<file path="src/rtl/exec_sequencer.sv">
// exec_sequencer: multi-cycle control sequencer for the core datapath.
// Owns the PC and walks each instruction through FETCH, MEM, EXEC and WB,
// because the program BRAM returns data one cycle after the address edge.
// Latches the instruction word and produces the register-file write enable,
// ALU operand select and writeback select for the rest of the core.
module exec_sequencer #(
    parameter logic [31:0] PC_LIMIT = 32'h0000_00FC,
    parameter logic [6:0]  OP_ITYPE = 7'b0010011,
    parameter logic [6:0]  OP_RTYPE = 7'b0110011,
    parameter logic [6:0]  OP_JAL   = 7'b1101111
) (
    input  logic        clk,
    input  logic        rst,
    input  logic        run,
    input  logic        halt_req,
    input  logic [31:0] instr,
    output logic [31:0] rom_addr,
    output logic [31:0] pc,
    output logic [31:0] ir,
    output logic        alu_src,
    output logic        wb_sel_pc,
    output logic        rf_we,
    output logic        retire,
    output logic        illegal,
    output logic        busy,
    output logic [31:0] instr_count
);

    typedef enum logic [2:0] {
        S_IDLE,
        S_FETCH,
        S_MEM,
        S_EXEC,
        S_WB
    } state_t;

    state_t     state;
    logic [6:0] opcode;
    logic [4:0] rd;

    // Opcode and destination fields of the latched instruction.
    assign opcode = ir[6:0];
    assign rd     = ir[11:7];

    // True for the three opcodes this core executes; anything else is a NOP.
    function automatic logic op_is_legal(input logic [6:0] op);
        return (op == OP_ITYPE) || (op == OP_RTYPE) || (op == OP_JAL);
    endfunction

    // PC after the current instruction: the wrap at PC_LIMIT overrides even a
    // JAL, then the JAL target, then sequential fall-through.
    function automatic logic [31:0] next_pc(input logic [31:0] cur_pc,
                                            input logic [31:0] iw);
        logic signed [31:0] jal_off;
        jal_off = {{10{iw[31]}}, iw[31:12], 2'b00};
        if (cur_pc == PC_LIMIT) begin
            return 32'd0;
        end else if (iw[6:0] == OP_JAL) begin
            return cur_pc + $unsigned(jal_off);
        end else begin
            return cur_pc + 32'd4;
        end
    endfunction

    // The BRAM address is the PC itself; decode selects follow ir in every state.
    assign rom_addr  = pc;
    assign alu_src   = (opcode == OP_ITYPE);
    assign wb_sel_pc = (opcode == OP_JAL);

    // Sequencer FSM: state, PC, instruction latch, retire counter and the
    // WB-cycle pulses, all registered. The pulses are loaded on the edge that
    // enters WB so they are high exactly for the WB cycle.
    always_ff @(posedge clk) begin
        if (rst) begin
            state       <= S_IDLE;
            pc          <= 32'd0;
            ir          <= 32'd0;
            instr_count <= 32'd0;
            rf_we       <= 1'b0;
            retire      <= 1'b0;
            illegal     <= 1'b0;
            busy        <= 1'b0;
        end else begin
            rf_we   <= 1'b0;
            retire  <= 1'b0;
            illegal <= 1'b0;
            case (state)
                S_IDLE: begin
                    if (run) begin
                        state <= S_FETCH;
                        busy  <= 1'b1;
                    end
                end
                S_FETCH: begin
                    // BRAM captures rom_addr at this edge; data arrives in MEM.
                    state <= S_MEM;
                end
                S_MEM: begin
                    ir    <= instr;
                    state <= S_EXEC;
                end
                S_EXEC: begin
                    rf_we   <= op_is_legal(opcode) && (rd != 5'd0);
                    retire  <= 1'b1;
                    illegal <= !op_is_legal(opcode);
                    state   <= S_WB;
                end
                S_WB: begin
                    instr_count <= instr_count + 32'd1;
                    pc          <= next_pc(pc, ir);
                    if (halt_req || !run) begin
                        state <= S_IDLE;
                        busy  <= 1'b0;
                    end else begin
                        state <= S_FETCH;
                    end
                end
                default: begin
                    state <= S_IDLE;
                    busy  <= 1'b0;
                end
            endcase
        end
    end

endmodule
</file>
<file path="config.mk">
export PLATFORM = asap7
export DESIGN_NAME = exec_sequencer
export DESIGN_NICKNAME = d
export VERILOG_FILES = /design/src/rtl/exec_sequencer.sv
export SDC_FILE = /design/constraint.sdc
export NUM_CORES = 1
export LEC_CHECK = 0
export ABC_CLOCK_PERIOD_IN_PS = 1695
export BUFFER_PORTS_ARGS = -buffer_cell BUFx4_ASAP7_75t_R
export CAP_MARGIN = 10
export CORE_MARGIN = 3
export CORE_UTILIZATION = 32
export CORNER = WC
export CTS_BUF_LIST = BUFx2_ASAP7_75t_R
export DETAILED_ROUTE_END_ITERATION = 8
export GPL_TIMING_DRIVEN = 0
export PLACE_DENSITY = 0.56
export SYNTH_ARGS = -nofsm -noshare
export SYNTH_HDL_FRONTEND = slang
export SYNTH_SLANG_ARGS = --single-unit
</file>
<file path="constraint.sdc">
# times in ps, capacitances in fF
create_clock -name clk -period 1695 [get_ports clk]
set_clock_uncertainty 15 [all_clocks]
set_input_delay 84.75 -clock clk [delete_from_list [all_inputs] [get_ports clk]]
set_output_delay 84.75 -clock clk [all_outputs]
set_load 2 [all_outputs]
</file>
-- Word-level counts from Yosys, hierarchy flattened
Index checks and enable logic that the tools add are counted.
- bits in registers: 103
- input bits: 36
- output and inout bits: 134
- word-level logic and storage cells: 43
- $add $sub $neg: 3
- eq/ne operators: 10
- multiplexer cells: 9
- bitwise gates (word level): 2
- reductions and logical operators: 11
- operator list (kind ; number):
    32-bit 2-to-1 mux ; 2
    32-bit by 1-bit adder with 32-bit output (second input constant) ; 1
    32-bit by 3-bit adder with 32-bit output (second input constant) ; 1
    32-bit adder ; 1
    32-bit by 8-bit == test with 1-bit output (second input constant) ; 1
    3-bit case mux with 5 select lines ; 1
    7-bit by 5-bit == test with 1-bit output (second input constant) ; 1
    7-bit by 6-bit == test with 1-bit output (second input constant) ; 1
    7-bit == test (second input constant) ; 1
    3-bit by 2-bit == test with 1-bit output (second input constant) ; 2
    5-bit nonzero test ; 1
    1-bit 2-to-1 mux ; 4
    2-bit != test (second input constant) ; 2
    3-bit by 1-bit == test with 1-bit output (second input constant) ; 1
    3-bit == test (second input constant) ; 1
    3-bit logical NOT ; 1
    1-bit logical OR ; 3
    3-bit 2-to-1 mux ; 1
    1-bit case mux with 3 select lines ; 1
    3-bit AND reduction ; 1
    3-bit OR reduction ; 1
    1-bit logical NOT ; 2
    1-bit inverter ; 2
    2-bit OR reduction ; 1
    1-bit logical AND ; 1

-- Depth between registers and ports, before layout
Gate-level depths: netlist (run 1).
- depth after elaboration: 4
- mapped depth: 15
- gate-level depth less buffers: 11

-- Worst setup path after synthesis (run 1)
OpenSTA, ideal clock, no wires.
- kind: register -> register
- from: reg instr_count[0]
- to: reg instr_count[31]
- library setup time: 29.6 ps
- data arrival time: 806.0 ps
- data required time: 1650.4 ps
- setup slack: 844.5 ps
- stages on the path, launching flop included: 13
- buffers on the path: 1
- clock period less this slack: 850.5 ps
- cell sequence: DFFHQNx1 > OR3x1 > OR5x1 > OR5x1 > OR3x1 > OR3x1 > OR3x1 > BUFx3 > OR5x1 > OR2x2 > OR3x1 > OAI21x1 > AND3x1
- word-level cells in the longest chain between the ends: 1
- RTL lines (element ; line ; text):
    start: declaration ; 26 ; output logic [31:0] instr_count
    start signal: assignment ; 109 ; instr_count <= instr_count + 32'd1;
    32-bit by 1-bit adder with 32-bit output ; 109 ;
No other way between the ends.
A chain may end at the register's enable or synchronous reset.

-- Final worst setup path (run 1)
Same ends and word-level chain as after synthesis.

==> key figures, run 1 <==
Critical path
  • Crit path kind: reg -> reg
  • Slowest cell on the critical path: DFFHQNx1
  • Most used cell, CP: OR3x1
  • Worst-path fanout max: 7
  • Type of origin of the critical path: register
  • Sequence of cells on the critical path: OR3x1 -> OR5x1 -> OR5x1 -> OR3x1 -> OR3x1 -> OR3x1 -> BUFx3 -> OR5x1 -> OR2x2 -> OR3x1 -> OAI21x1 -> AND3x1
  • Largest stage delay, worst path: 115 ps
  • Nature of the critical path endpoint: register
  • Critical Path AT: 996 ps
  • Critical path required time: 1777 ps

Clock tree
  • Post-CTS setup buffers: 0
  • H-tree level count: 3
  • Hold_buf cts: 2
  • CTS tree: done
  • Total CTS buffers: 9
  • Clk sink count: 101
  • CTS clock-pin slew for the worst setup and hold paths: 80 ps
  • Cts repair resizes: 0
  • Worst-Skew Late Latency: 119 ps
  • Root buffer cell: BUFx2
  • CTS Buffer Depth: 2

STA
  • RSZ-0062 raised after global routing: no
  • Worst-Margin Slew: 136 ps
  • Fin crit period: 914 ps
  • Max-slew violations: 0
  • Slew headroom: 57.5%
  • Hold violation count in the final report: 0
  • Setup TNS: 0 ps
  • Final Setup Violations: 0
  • Tcrit/Tclk final: 53.9%
  • FMAX: 1.09 GHz

Synthesis
  • Dominant cell by count in the synthesized netlist: BUFx2
  • Post-synth cell types: 39
  • Register area share after synthesis: 24.8%
  • Post-synth top flop: DFFHQNx1
  • Syn_area_per_cell: 0.112 um^2
  • Yosys warns: 1
  • Area leader, netlist: DFFHQNx1
  • Synth top area share: 24.8%
  • FFs w/ async S/R, synth: 0%
  • Post-Synthesis Cells: 1060
  • Register bit total from synthesis: 101
  • Post-synth top cells: 156 x BUFx2, 128 x INVx1, 101 x DFFHQNx1, 66 x NAND2x1, 60 x OR3x1
  • Cell Area, Synth: 119 um^2
  • Area contributors post-synth: DFFHQNx1 25%, BUFx2 9.6%, XNOR2x2 6.5%, NAND2x1 4.9%, INVx1 4.7%

Detailed routing
  • DRC violations left: 0
  • DRT Wirelength: 3750 um
  • DR vias: 10127
  • Router iterations before antenna repair: 4
  • Drt via density: 7.30
  • 1st-iter DRT viols: 124
  • Post-route ant nets: 0
  • Routed length per instance: 2.70 um

Cells and area
  • # diodes: 0
  • Share of layout cells above drive strength 1: 47.5%
  • Layout Utilization: 39.0%
  • Syn-to-layout area delta: 19.1%
  • Nets: 1278

Floorplan
  • Core Area: 363 um^2
  • Num ports: 170
  • Initial Utilization: 32.7%
  • Row count: 70
  • Die X: 25.3 um
  • Die area: 639 um^2
  • Die height: 25.3 um

Place
  • Final GP Congestion: 0.565
  • Port buffer count: 165
  • Post-DP HPWL: 2990 um

Global routing
  • GR Overflow Total: 0
  • First-pass GRT wire length: 5450 um
  • Largest net degree at the start of global routing: 17
  • Total track usage: 6.85%
  • Number of global-route vias before repair: 9076

Power
  • Power Dens Cells: 876 nW/um^2
  • Leak: 2260 nW
  • Peak VDD IR: 321 uV

Status
  • Status: finished, final reports clean

Min path
  • Worst hold path class: in -> reg

Job
  • Maxcap violations: 0
==> state kept, by name (all words and copies together), names as in the netlist <==
register and count:
retire 1, ir 32, busy 1, rf_we 1
state 3, instr_count 32, pc 30, illegal 1
==> cell usage in the layout (no fill, tap or decap), drive strengths merged, types with 5 or more instances in the layout <==
master	n
AOI21	14
OA21	36
AO21	37
OAI21	26
NAND2	66
AND2	34
OR3	60
XNOR2	49
INV	133
OR2	47
DFFHQN	101
OR5	20
AO221	6
AO22	9
AND3	46
NAND3	7
MAJ	19
NOR3	5
AND5	9
OA211	48
OR4	35
AND4	19
AO32	9
NOR2	46
BUF	335
==> area by class of cell <==
cell class,count,area [um^2]
clock buffers,10,0.729
flip-flops and latches,101,29.5
inverters,128,5.60
multi-input cells,673,72.3
clock inverters,6,0.671
tie cells,4,0.175
fillers,1930,222
well taps,140,4.08
repair buffers,168,17.1
plain buffers,157,11.5
==> cells by family after synthesis <==
| family | Yosys count | synth area share (%) |
|---|---|---|
| flip-flops | 101 | 24.8 |
| adder cells (fa/ha/maj) | 19 | 2.10 |
| other | 1 | 0.0368 |
| AO/OA/AOI/OAI | 207 | 20.5 |
| AND/OR/NAND/NOR | 394 | 31.1 |
| buffers and inverters | 285 | 14.3 |
| XOR/XNOR | 53 | 7.16 |
==> per-stage QoR <==
stage,std cells,setup WS (ps),instance area [um^2],power [mW],hold slack (ps)
final,1387,781,142,0.124,23.1
after global routing,1387,758,142,0.129,1.82
after CTS,1386,784,141,0.126,0.230
after detailed placement,1368,801,140,0.100,89.2
after global placement,1368,801,140,0.100,87.2
after floorplan,1063,844,119,0.0891,83.4
==> power breakdown <==
group / internal, mW / total [mW] / switching (mW)
clock: 0.00605 / 0.0261 / 0.0200
combinational: 0.0172 / 0.0362 / 0.0169
sequential: 0.0596 / 0.0618 / 0.00194
total: 0.0829 / 0.124 / 0.0389
==> worst max-delay path, delay by kind of cell (launching register included) <==
family                 cells  cell delay [ps]
AND/OR/NAND/NOR           10              695
flip-flops                 1              115
buffers and inverters      1               40
AO/OA/AOI/OAI              1               24
==> path summary, 6_finish.rpt <==
| path | endpoint | slack (ps) | cells past startpoint | start |
|---|---|---|---|---|
| max | instr_count[31] | 781 | 12 | instr_count[0] |
| min | ir[13] | 23 | 3 | instr[13] |
| max reg2reg | instr_count[31] | 781 | 12 | instr_count[0] |
| min reg2reg | instr_count[20] | 80 | 2 | instr_count[19] |
==> per-layer routing <==
layer  part of all wire [%]  routed length [um]  global-route usage (%)
M4                       12                 458                    3.48
M5                      4.4                 165                    2.07
M3                       44                1640                    12.7
M7                        0                   0                       0
M2                       40                1490                    15.2
M6                        0                   0                       0
Note: power is estimated with default switching activity, not from simulation.
==> inputs of run 2 (changes only) <==
--- a/config.mk
+++ b/config.mk
@@ -5,7 +5,8 @@
 export SDC_FILE = /design/constraint.sdc
 export NUM_CORES = 1
 export LEC_CHECK = 0
-export ABC_CLOCK_PERIOD_IN_PS = 1695
+export ABC_AREA = 1
+export ABC_CLOCK_PERIOD_IN_PS = 750
 export BUFFER_PORTS_ARGS = -buffer_cell BUFx4_ASAP7_75t_R
 export CAP_MARGIN = 10
 export CORE_MARGIN = 3
@@ -14,7 +15,7 @@
 export CTS_BUF_LIST = BUFx2_ASAP7_75t_R
 export DETAILED_ROUTE_END_ITERATION = 8
 export GPL_TIMING_DRIVEN = 0
-export PLACE_DENSITY = 0.56
+export PLACE_DENSITY = 0.58
 export SYNTH_ARGS = -nofsm -noshare
 export SYNTH_HDL_FRONTEND = slang
 export SYNTH_SLANG_ARGS = --single-unit
==> constraint.sdc (replaced) <==
# times in ps, capacitances in fF
create_clock -name clk -period 750 [get_ports clk]
set_clock_uncertainty 15 [all_clocks]
set_input_delay 37.5 -clock clk [delete_from_list [all_inputs] [get_ports clk]]
set_output_delay 37.5 -clock clk [all_outputs]
set_load 2 [all_outputs]
==> run 2 against run 1 <==
  * Clock power up 120%
  * Non-clock buffer count down 17
  * Sequential share of layout area shrank 1.7 points
  * Critical path type unchanged
  * Worst setup slack got worse by 710 ps
  * Global-route usage down 0.46 points
  * Register-to-register slack got worse by 710 ps
  * Sequential power is 120% higher
  * Wire length decreased by 2.6%
==> key figures, run 2 <==
Critical path
  • Largest stage delay, worst path: 121 ps (+6 ps)
  • Critical path required time: 827 ps (-950 ps)
  • Nature of the critical path endpoint: register
  • Critical Path AT: 759 ps (-237 ps)
  • Crit path kind: reg -> reg
  • Sequence of cells on the critical path: INVx5 -> NAND3x2 -> NOR2x2 -> BUFx12f -> NAND3x2 -> AND2x4 -> AOI21x1 -> AOI21x1 -> OAI21x1 -> AOI21x1 -> INVx2 -> AOI21x1 -> NAND2x1 -> AOI21x1
  • Most used cell, CP: AOI21x1
  • Crit path buffers/inverters: 3 (+2)
  • Worst-path fanout max: 10 (+3)
  • Type of origin of the critical path: register
  • Crit path max-delay family: compound AO/OA/AOI/OAI gates
  • Slowest cell on the critical path: DFFHQNx1
  • FF-to-FF setup slack: 68 ps (-713 ps)

Power
  • P_int: 175 uW (+110%)
  • Peak VDD IR: 842 uV (+160%)
  • Leak: 2390 nW (+5.7%)
  • Sw frac: 30.1% (-1.2 points)
  • Power Dens Cells: 1640 nW/um^2 (+88%)
  • Clk network pwr share: 23.0% (+2.0 points)
  • Switch Pwr: 76.4 uW (+96%)
  • Total power: 254 uW (+100%)
  • Comb pwr share: 22.5% (-6.7 points)
  • Part of the power in registers: 54.4% (+4.6 points)

Clock tree
  • Root buffer cell: BUFx2
  • H-tree level count: 3 (unchanged)
  • Post-CTS setup buffers: 0 (unchanged)
  • CTS clock-pin slew for the worst setup and hold paths: 86 ps (+5 ps)
  • CTS tree: done
  • Hold_buf cts: 14 (+12)
  • Worst-Skew Late Latency: 117 ps (-3 ps)
  • Clk sink count: 101 (unchanged)
  • CTS Buffer Depth: 2 (unchanged)
  • Cts repair resizes: 0 (unchanged)
  • Total CTS buffers: 9 (unchanged)

Synthesis
  • Syn_area_per_cell: 0.113 um^2 (+0.95%)
  • Dominant cell by count in the synthesized netlist: INVx1
  • Xor/xnor share of the synthesized area: 4.74% (-2.4 points)
  • Synthesized-area fraction occupied by adder cells: 0.102% (-2.0 points)
  • Post-synth top cells: 185 x INVx1, 106 x NAND2x1, 105 x AOI21x1, 101 x DFFHQNx1, 98 x BUFx2
  • Yosys warns: 1 (unchanged)
  • Post-synth top flop: DFFHQNx1
  • Post-synth cell types: 35 (-10%)
  • Register area share after synthesis: 22.8% (-2.0 points)
  • Cell Area, Synth: 129 um^2 (+8.7%)
  • Largest family of logic cells by synthesized area: simple AND/OR/NAND/NOR gates
  • FFs w/ async S/R, synth: 0% (unchanged)
  • Simple-Gate Fraction of Synth Area: 35.1% (+4.0 points)
  • Synth top area share: 22.8% (-2.0 points)
  • Register bit total from synthesis: 101 (unchanged)
  • Area contributors post-synth: DFFHQNx1 23%, AOI21x1 9.5%, NAND2x1 7.2%, OAI21x1 7.0%, NOR2x1 6.3%
  • Post-Synthesis Cells: 1141 (+7.6%)
  • Compound-Gate Fraction of Synth Area: 23.3% (+2.8 points)
  • Area leader, netlist: DFFHQNx1

Cells and area
  • Largest regs: instr_count x32, ir x32, pc x30
  • Most frequent cells in the layout: 185 x INVx1, 164 x BUFx4, 145 x BUFx2
  • Nets: 1393 (+9.0%)
  • Commonest non-fill, non-tap cell in the layout: INVx1
  • Syn-to-layout area delta: 19.4%
  • Share of layout cells above drive strength 1: 39.7% (-7.8 points)
  • Finished Cell Area: 154 um^2 (+8.9%)
  • # diodes: 0 (unchanged)
  • # fillers: 2098 (+8.7%)

STA
  • Setup TNS: 0 ps (unchanged)
  • RSZ-0062 raised after global routing: no
  • Slew headroom: 60.3% (+2.8 points)
  • Hold violation count in the final report: 0 (unchanged)
  • Worst-Margin Slew: 127 ps (-8.98 ps)
  • Tcrit/Tclk final: 90.9% (+37 points)
  • Fin crit period: 682 ps (-232 ps)
  • Max-slew violations: 0 (unchanged)
  • FMAX: 1.47 GHz (+34%)
  • Final Setup Violations: 0 (unchanged)

Status
  • Status: finished, final reports clean

Detailed routing
  • Routed M3 length: 1680 um (+2.3%)
  • Drt via density: 6.61 (-9.4%)
  • WL M4: 366 um (-20%)
  • WL M2: 1440 um (-2.9%)
  • Routed length per instance: 2.42 um (-10%)
  • DRC violations left: 0 (unchanged)
  • Router iterations before antenna repair: 2 (-2)
  • 1st-iter DRT viols: 179 (+44%)
  • Post-route ant nets: 0 (unchanged)
  • DR vias: 9968 (-1.6%)
  • DRT Wirelength: 3650 um (-2.6%)

Min path
  • Worst hold path class: in -> reg

Floorplan
  • Num ports: 170 (unchanged)
  • Row count: 73 (+4.3%)
  • Die X: 26.1 um (+3.2%)
  • Initial Utilization: 32.7% (about the same)
  • Die height: 26.1 um (+3.2%)
  • Die area: 681 um^2 (+6.6%)
  • Core Area: 395 um^2 (+8.7%)

Global routing
  • Total track usage: 6.38% (-0.46 points)
  • Largest net degree at the start of global routing: 17 (unchanged)
  • First-pass GRT wire length: 5400 um (-1.0%)
  • Number of global-route vias before repair: 9434 (+3.9%)
  • GR Overflow Total: 0 (unchanged)

Place
  • Port buffer count: 164 (-0.61%)
  • Final GP Congestion: 0.559 (-1.1%)
  • Post-DP HPWL: 3100 um (+3.9%)
  • Dpl cell area: 150 um^2 (+7.4%)

Job
  • Maxcap violations: 0 (unchanged)
## run 2: cell types whose count changed in the layout (fill, tap and decap cells not counted), moves of 24 or more
cell	change
INVx1	+57
AOI21x1	+91
OR3x1	-51
NAND2x1	+40
OAI21x1	+52
XOR2x2	+32
BUFx2	-24
XNOR2x2	-48
NOR2x1	+47
NAND2x2	+37
OR2x2	-45
## run 2: area by class of cell
class                           count  area (um^2)  area share [%]
Tap cell                          146         4.26            2.76
Timing Repair Buffer              202         19.5            12.6
Clock buffer                        9        0.656           0.425
Clock inverter                      6        0.481           0.312
Tie cell                            4        0.175           0.113
Inverter                          203         9.23            5.98
Multi-Input combinational cell    730         81.7            53.0
Buffer                            106         8.78            5.69
Sequential cell                   101         29.5            19.1
## run 2: path summary, 6_finish.rpt
check	from	endpoint	depth (start not counted)
worst max-delay path	ir[5]	pc[19]	14
worst min register to register	instr_count[15]	instr_count[15]	1
worst min-delay path	rst	pc[27]	4
worst max register to register	ir[5]	pc[19]	14
## run 2: logic make-up (layout without fill, tap and decap cells)
kind of cell / after synthesis / count (layout)
flops: 101 / 101
compound gates: 265 / 265
other cells: 1 / 4
fa+ha+maj: 1 / 1
xor+xnor: 38 / 38
simple gates: 426 / 426
buf+inv: 309 / 526
## run 2: worst reg2reg max path, stage delays in order (launching register included)
cell and delay (ps):
DFFHQNx1 121, INVx5 26, NAND3x2 29, NOR2x2 51
BUFx12f 52, NAND3x2 52, AND2x4 41, AOI21x1 40
AOI21x1 63, OAI21x1 52, AOI21x1 46, INVx2 19
AOI21x1 20, NAND2x1 16, AOI21x1 17
## run 2: power groups by stage
stage,sequential [mW],clock [mW],combinational [mW]
after floorplan,0.143,0,0.0360
after global placement,0.143,0,0.0544
after detailed placement,0.143,0,0.0545
after CTS,0.138,0.0605,0.0558
after global routing,0.139,0.0642,0.0597
final,0.138,0.0584,0.0571
## run 2: through the flow
| step | setup slack (ps) | hold slack, ps | utilization, % | instances |
|---|---|---|---|---|
| floorplan | 155 | 60.6 | - | 1144 |
| global placement | 91.1 | 62.9 | 38.1 | 1454 |
| detailed placement | 87.5 | 63.0 | 38.1 | 1454 |
| CTS | 72.1 | 0.0537 | 38.6 | 1483 |
| global route | 38.6 | 1.81 | 39.1 | 1507 |
| finish | 68.1 | 10.8 | 39.1 | 1507 |
## run 2: per-layer routing
| layer | vias to the layer above | track usage [%] | share of wire [%] |
|---|---|---|---|
| M3 | 405 | 12.5 | 46 |
| M1 | 4017 | - | - |
| M7 | - | 0 | 0 |
| M5 | 0 | 1.72 | 4.4 |
| M4 | 104 | 2.93 | 10 |
| M2 | 5442 | 13.9 | 40 |
| M6 | 0 | 0 | 0 |
==> inputs of run 3 (changes only) <==
==> constraint.sdc (replaced) <==
# times in ps, capacitances in fF
create_clock -name clk -period 750 [get_ports clk]
set_clock_uncertainty 15 [all_clocks]
set_input_delay 0 -clock clk [delete_from_list [all_inputs] [get_ports clk]]
set_output_delay 0 -clock clk [all_outputs]
set_load 2 [all_outputs]
==> run 3 against run 2 <==
  * Cell count increased by 2.7%
  * Non-clock buffer count increased by 41
  * Final area increased by 1.9%
  * Flip-flop and latch count unchanged
  * Core utilization increased by 0.76 points
  * Global-route usage increased by 0.091 points
  * Wire length increased by 1.2%
  * Fmax increased by 0.53%
  * Register-to-register slack improved by 4 ps
  * Via count increased by 2.3%
  * Hold slack improved by 4.0 ps
  * Critical path type unchanged
  * Critical endpoint unchanged
  * Highest routed layer unchanged
==> key figures, run 3 (synthesized netlist as in run 2, its figures left out) <==
Cells and area
  • Finished Layout Cells: 1548 (+2.7%)
  • Area of the multi-input gates: 81.7 um^2 (unchanged)
  • Nets: 1434 (+2.9%)
  • Finished Cell Area: 157 um^2 (+1.9%)
  • Largest regs: instr_count x32, ir x32, pc x30
  • # fillers: 2118 (+0.95%)
  • Most frequent cells in the layout: 186 x BUFx2, 185 x INVx1, 164 x BUFx4
  • Register area: 29.5 um^2 (unchanged)
  • Layout Utilization: 39.8% (+0.76 points)
  • Syn-to-layout area delta: 21.7%
  • Share of layout cells above drive strength 1: 41.4% (+1.8 points)
  • # diodes: 0 (unchanged)
  • Commonest non-fill, non-tap cell in the layout: BUFx2

Critical path
  • Reg2reg start: ir[5]
  • Nature of the critical path endpoint: register
  • Critical Path AT: 757 ps (-3 ps)
  • Critical path required time: 828 ps (about the same)
  • Worst-path fanout max: 10 (unchanged)
  • Crit path kind: reg -> reg
  • CP startpoint: ir[5]
  • Type of origin of the critical path: register

Detailed routing
  • Post-route ant nets: 0 (unchanged)
  • DRC violations left: 0 (unchanged)
  • DRT Wirelength: 3690 um (+1.2%)
  • DR vias: 10202 (+2.3%)
  • Router iterations before antenna repair: 3 (+1)
  • Routed length per instance: 2.39 um (-1.5%)
  • Drt via density: 6.59 (-0.36%)
  • 1st-iter DRT viols: 202 (+13%)

Min path
  • Hold_sp: instr[20]
  • Worst hold path class: in -> reg

Power
  • Peak VDD IR: 855 uV (+1.5%)
  • P_int: 177 uW (+1.2%)
  • Comb pwr share: 23.4% (+0.9 points)
  • Sw frac: 30.2% (+0.035 points)
  • Switch Pwr: 77.4 uW (+1.4%)
  • Power Dens Cells: 1630 nW/um^2 (-0.64%)
  • Part of the power in registers: 53.7% (-0.7 points)
  • Clk network pwr share: 22.8% (-0.2 points)
  • Leak: 2430 nW (+1.7%)
  • Total power: 257 uW (+1.3%)

Clock tree
  • CTS clock-pin slew for the worst setup and hold paths: 83 ps (-3 ps)
  • CTS Buffer Depth: 2 (unchanged)
  • Hold_buf cts: 76 (+62)
  • Clk sink count: 101 (unchanged)
  • Root buffer cell: BUFx2
  • Total CTS buffers: 9 (unchanged)
  • Worst-Skew Late Latency: 117 ps (about the same)
  • CTS tree: done
  • Cts repair resizes: 0 (unchanged)
  • Post-CTS setup buffers: 0 (unchanged)
  • H-tree level count: 3 (unchanged)

STA
  • RSZ-0062 raised after global routing: no
  • Max-slew violations: 0 (unchanged)
  • Slew headroom: 60.3% (+0.092 points)
  • Worst-Margin Slew: 127 ps (-0.293 ps)
  • Final Setup Violations: 0 (unchanged)
  • Hold violation count in the final report: 0 (unchanged)
  • Setup TNS: 0 ps (unchanged)
  • Tcrit/Tclk final: 90.4% (-0.48 points)
  • Setup WS post-layout: 71.7 ps (+3.59 ps)
  • FMAX: 1.47 GHz (+0.53%)
  • Fin crit period: 678 ps (-3.59 ps)
  • Hold WS: 14.8 ps (+4.01 ps)

Global routing
  • Number of global-route vias before repair: 9762 (+3.5%)
  • First-pass GRT wire length: 5490 um (+1.8%)
  • GR Overflow Total: 0 (unchanged)
  • Largest net degree at the start of global routing: 17 (unchanged)
  • Total track usage: 6.47% (+0.091 points)

Job
  • Maxcap violations: 0 (unchanged)

Floorplan
  • Num ports: 170 (unchanged)
  • Initial Utilization: 32.7% (unchanged)
  • Row count: 73 (unchanged)
  • Die area: 681 um^2 (unchanged)
  • Die height: 26.1 um (unchanged)
  • Core Area: 395 um^2 (unchanged)
  • Die X: 26.1 um (unchanged)

Place
  • Dpl cell area: 150 um^2 (unchanged)
  • Final GP Congestion: 0.559 (unchanged)
  • Post-DP HPWL: 3100 um (unchanged)
  • Dpl cells: 1454 (unchanged)
  • DP Worst Slack: 87.5 ps (unchanged)
  • Port buffer count: 164 (unchanged)

Status
  • Status: finished, final reports clean
==> run 3: metal layers <==
metal / GRT usage [%] / vias up / wire length, um
M1: - / 4099 / -
M2: 14.1 / 5567 / 1440
M3: 12.7 / 436 / 1710
M4: 2.87 / 100 / 383
M5: 1.90 / 0 / 164
M6: 0 / 0 / 0
M7: 0 / - / 0
==> run 3: worst paths after layout <==
path / endpoint / slack (ps) / cells past startpoint
max: pc[19] / 72 / 14
min: ir[20] / 15 / 6
max reg2reg: pc[19] / 72 / 14
min reg2reg: instr_count[15] / 60 / 1
==> run 3: power groups by stage <==
stage / Sequential, mW / Clock, mW / Combinational, mW
6_report: 0.138 / 0.0587 / 0.0601
5_1_grt: 0.139 / 0.0643 / 0.0628
4_1_cts: 0.138 / 0.0605 / 0.0602
3_5_place_dp: 0.143 / 0 / 0.0545
3_3_place_gp: 0.143 / 0 / 0.0544
2_1_floorplan: 0.143 / 0 / 0.0360
==> run 3: area by class of cell <==
| class | instances | area share, % |
|---|---|---|
| Timing Repair Buffer | 243 | 14.3 |
| Clock buffer | 9 | 0.417 |
| Clock inverter | 6 | 0.306 |
| Tap cell | 146 | 2.71 |
| Multi-Input combinational cell | 730 | 52.0 |
| Tie cell | 4 | 0.111 |
| Buffer | 106 | 5.58 |
| Sequential cell | 101 | 18.7 |
| Inverter | 203 | 5.87 |
==> run 3: worst max-delay path: stages (launching register included) <==
cell,delay [ps]
DFFHQNx1,121
INVx5,26
NAND3x2,29
NOR2x2,51
BUFx12f,50
NAND3x2,44
AND2x4,40
AOI21x1,41
AOI21x1,60
OAI21x1,50
AOI21x1,45
INVx2,18
AOI21x1,20
NAND2x1,16
AOI21x1,17
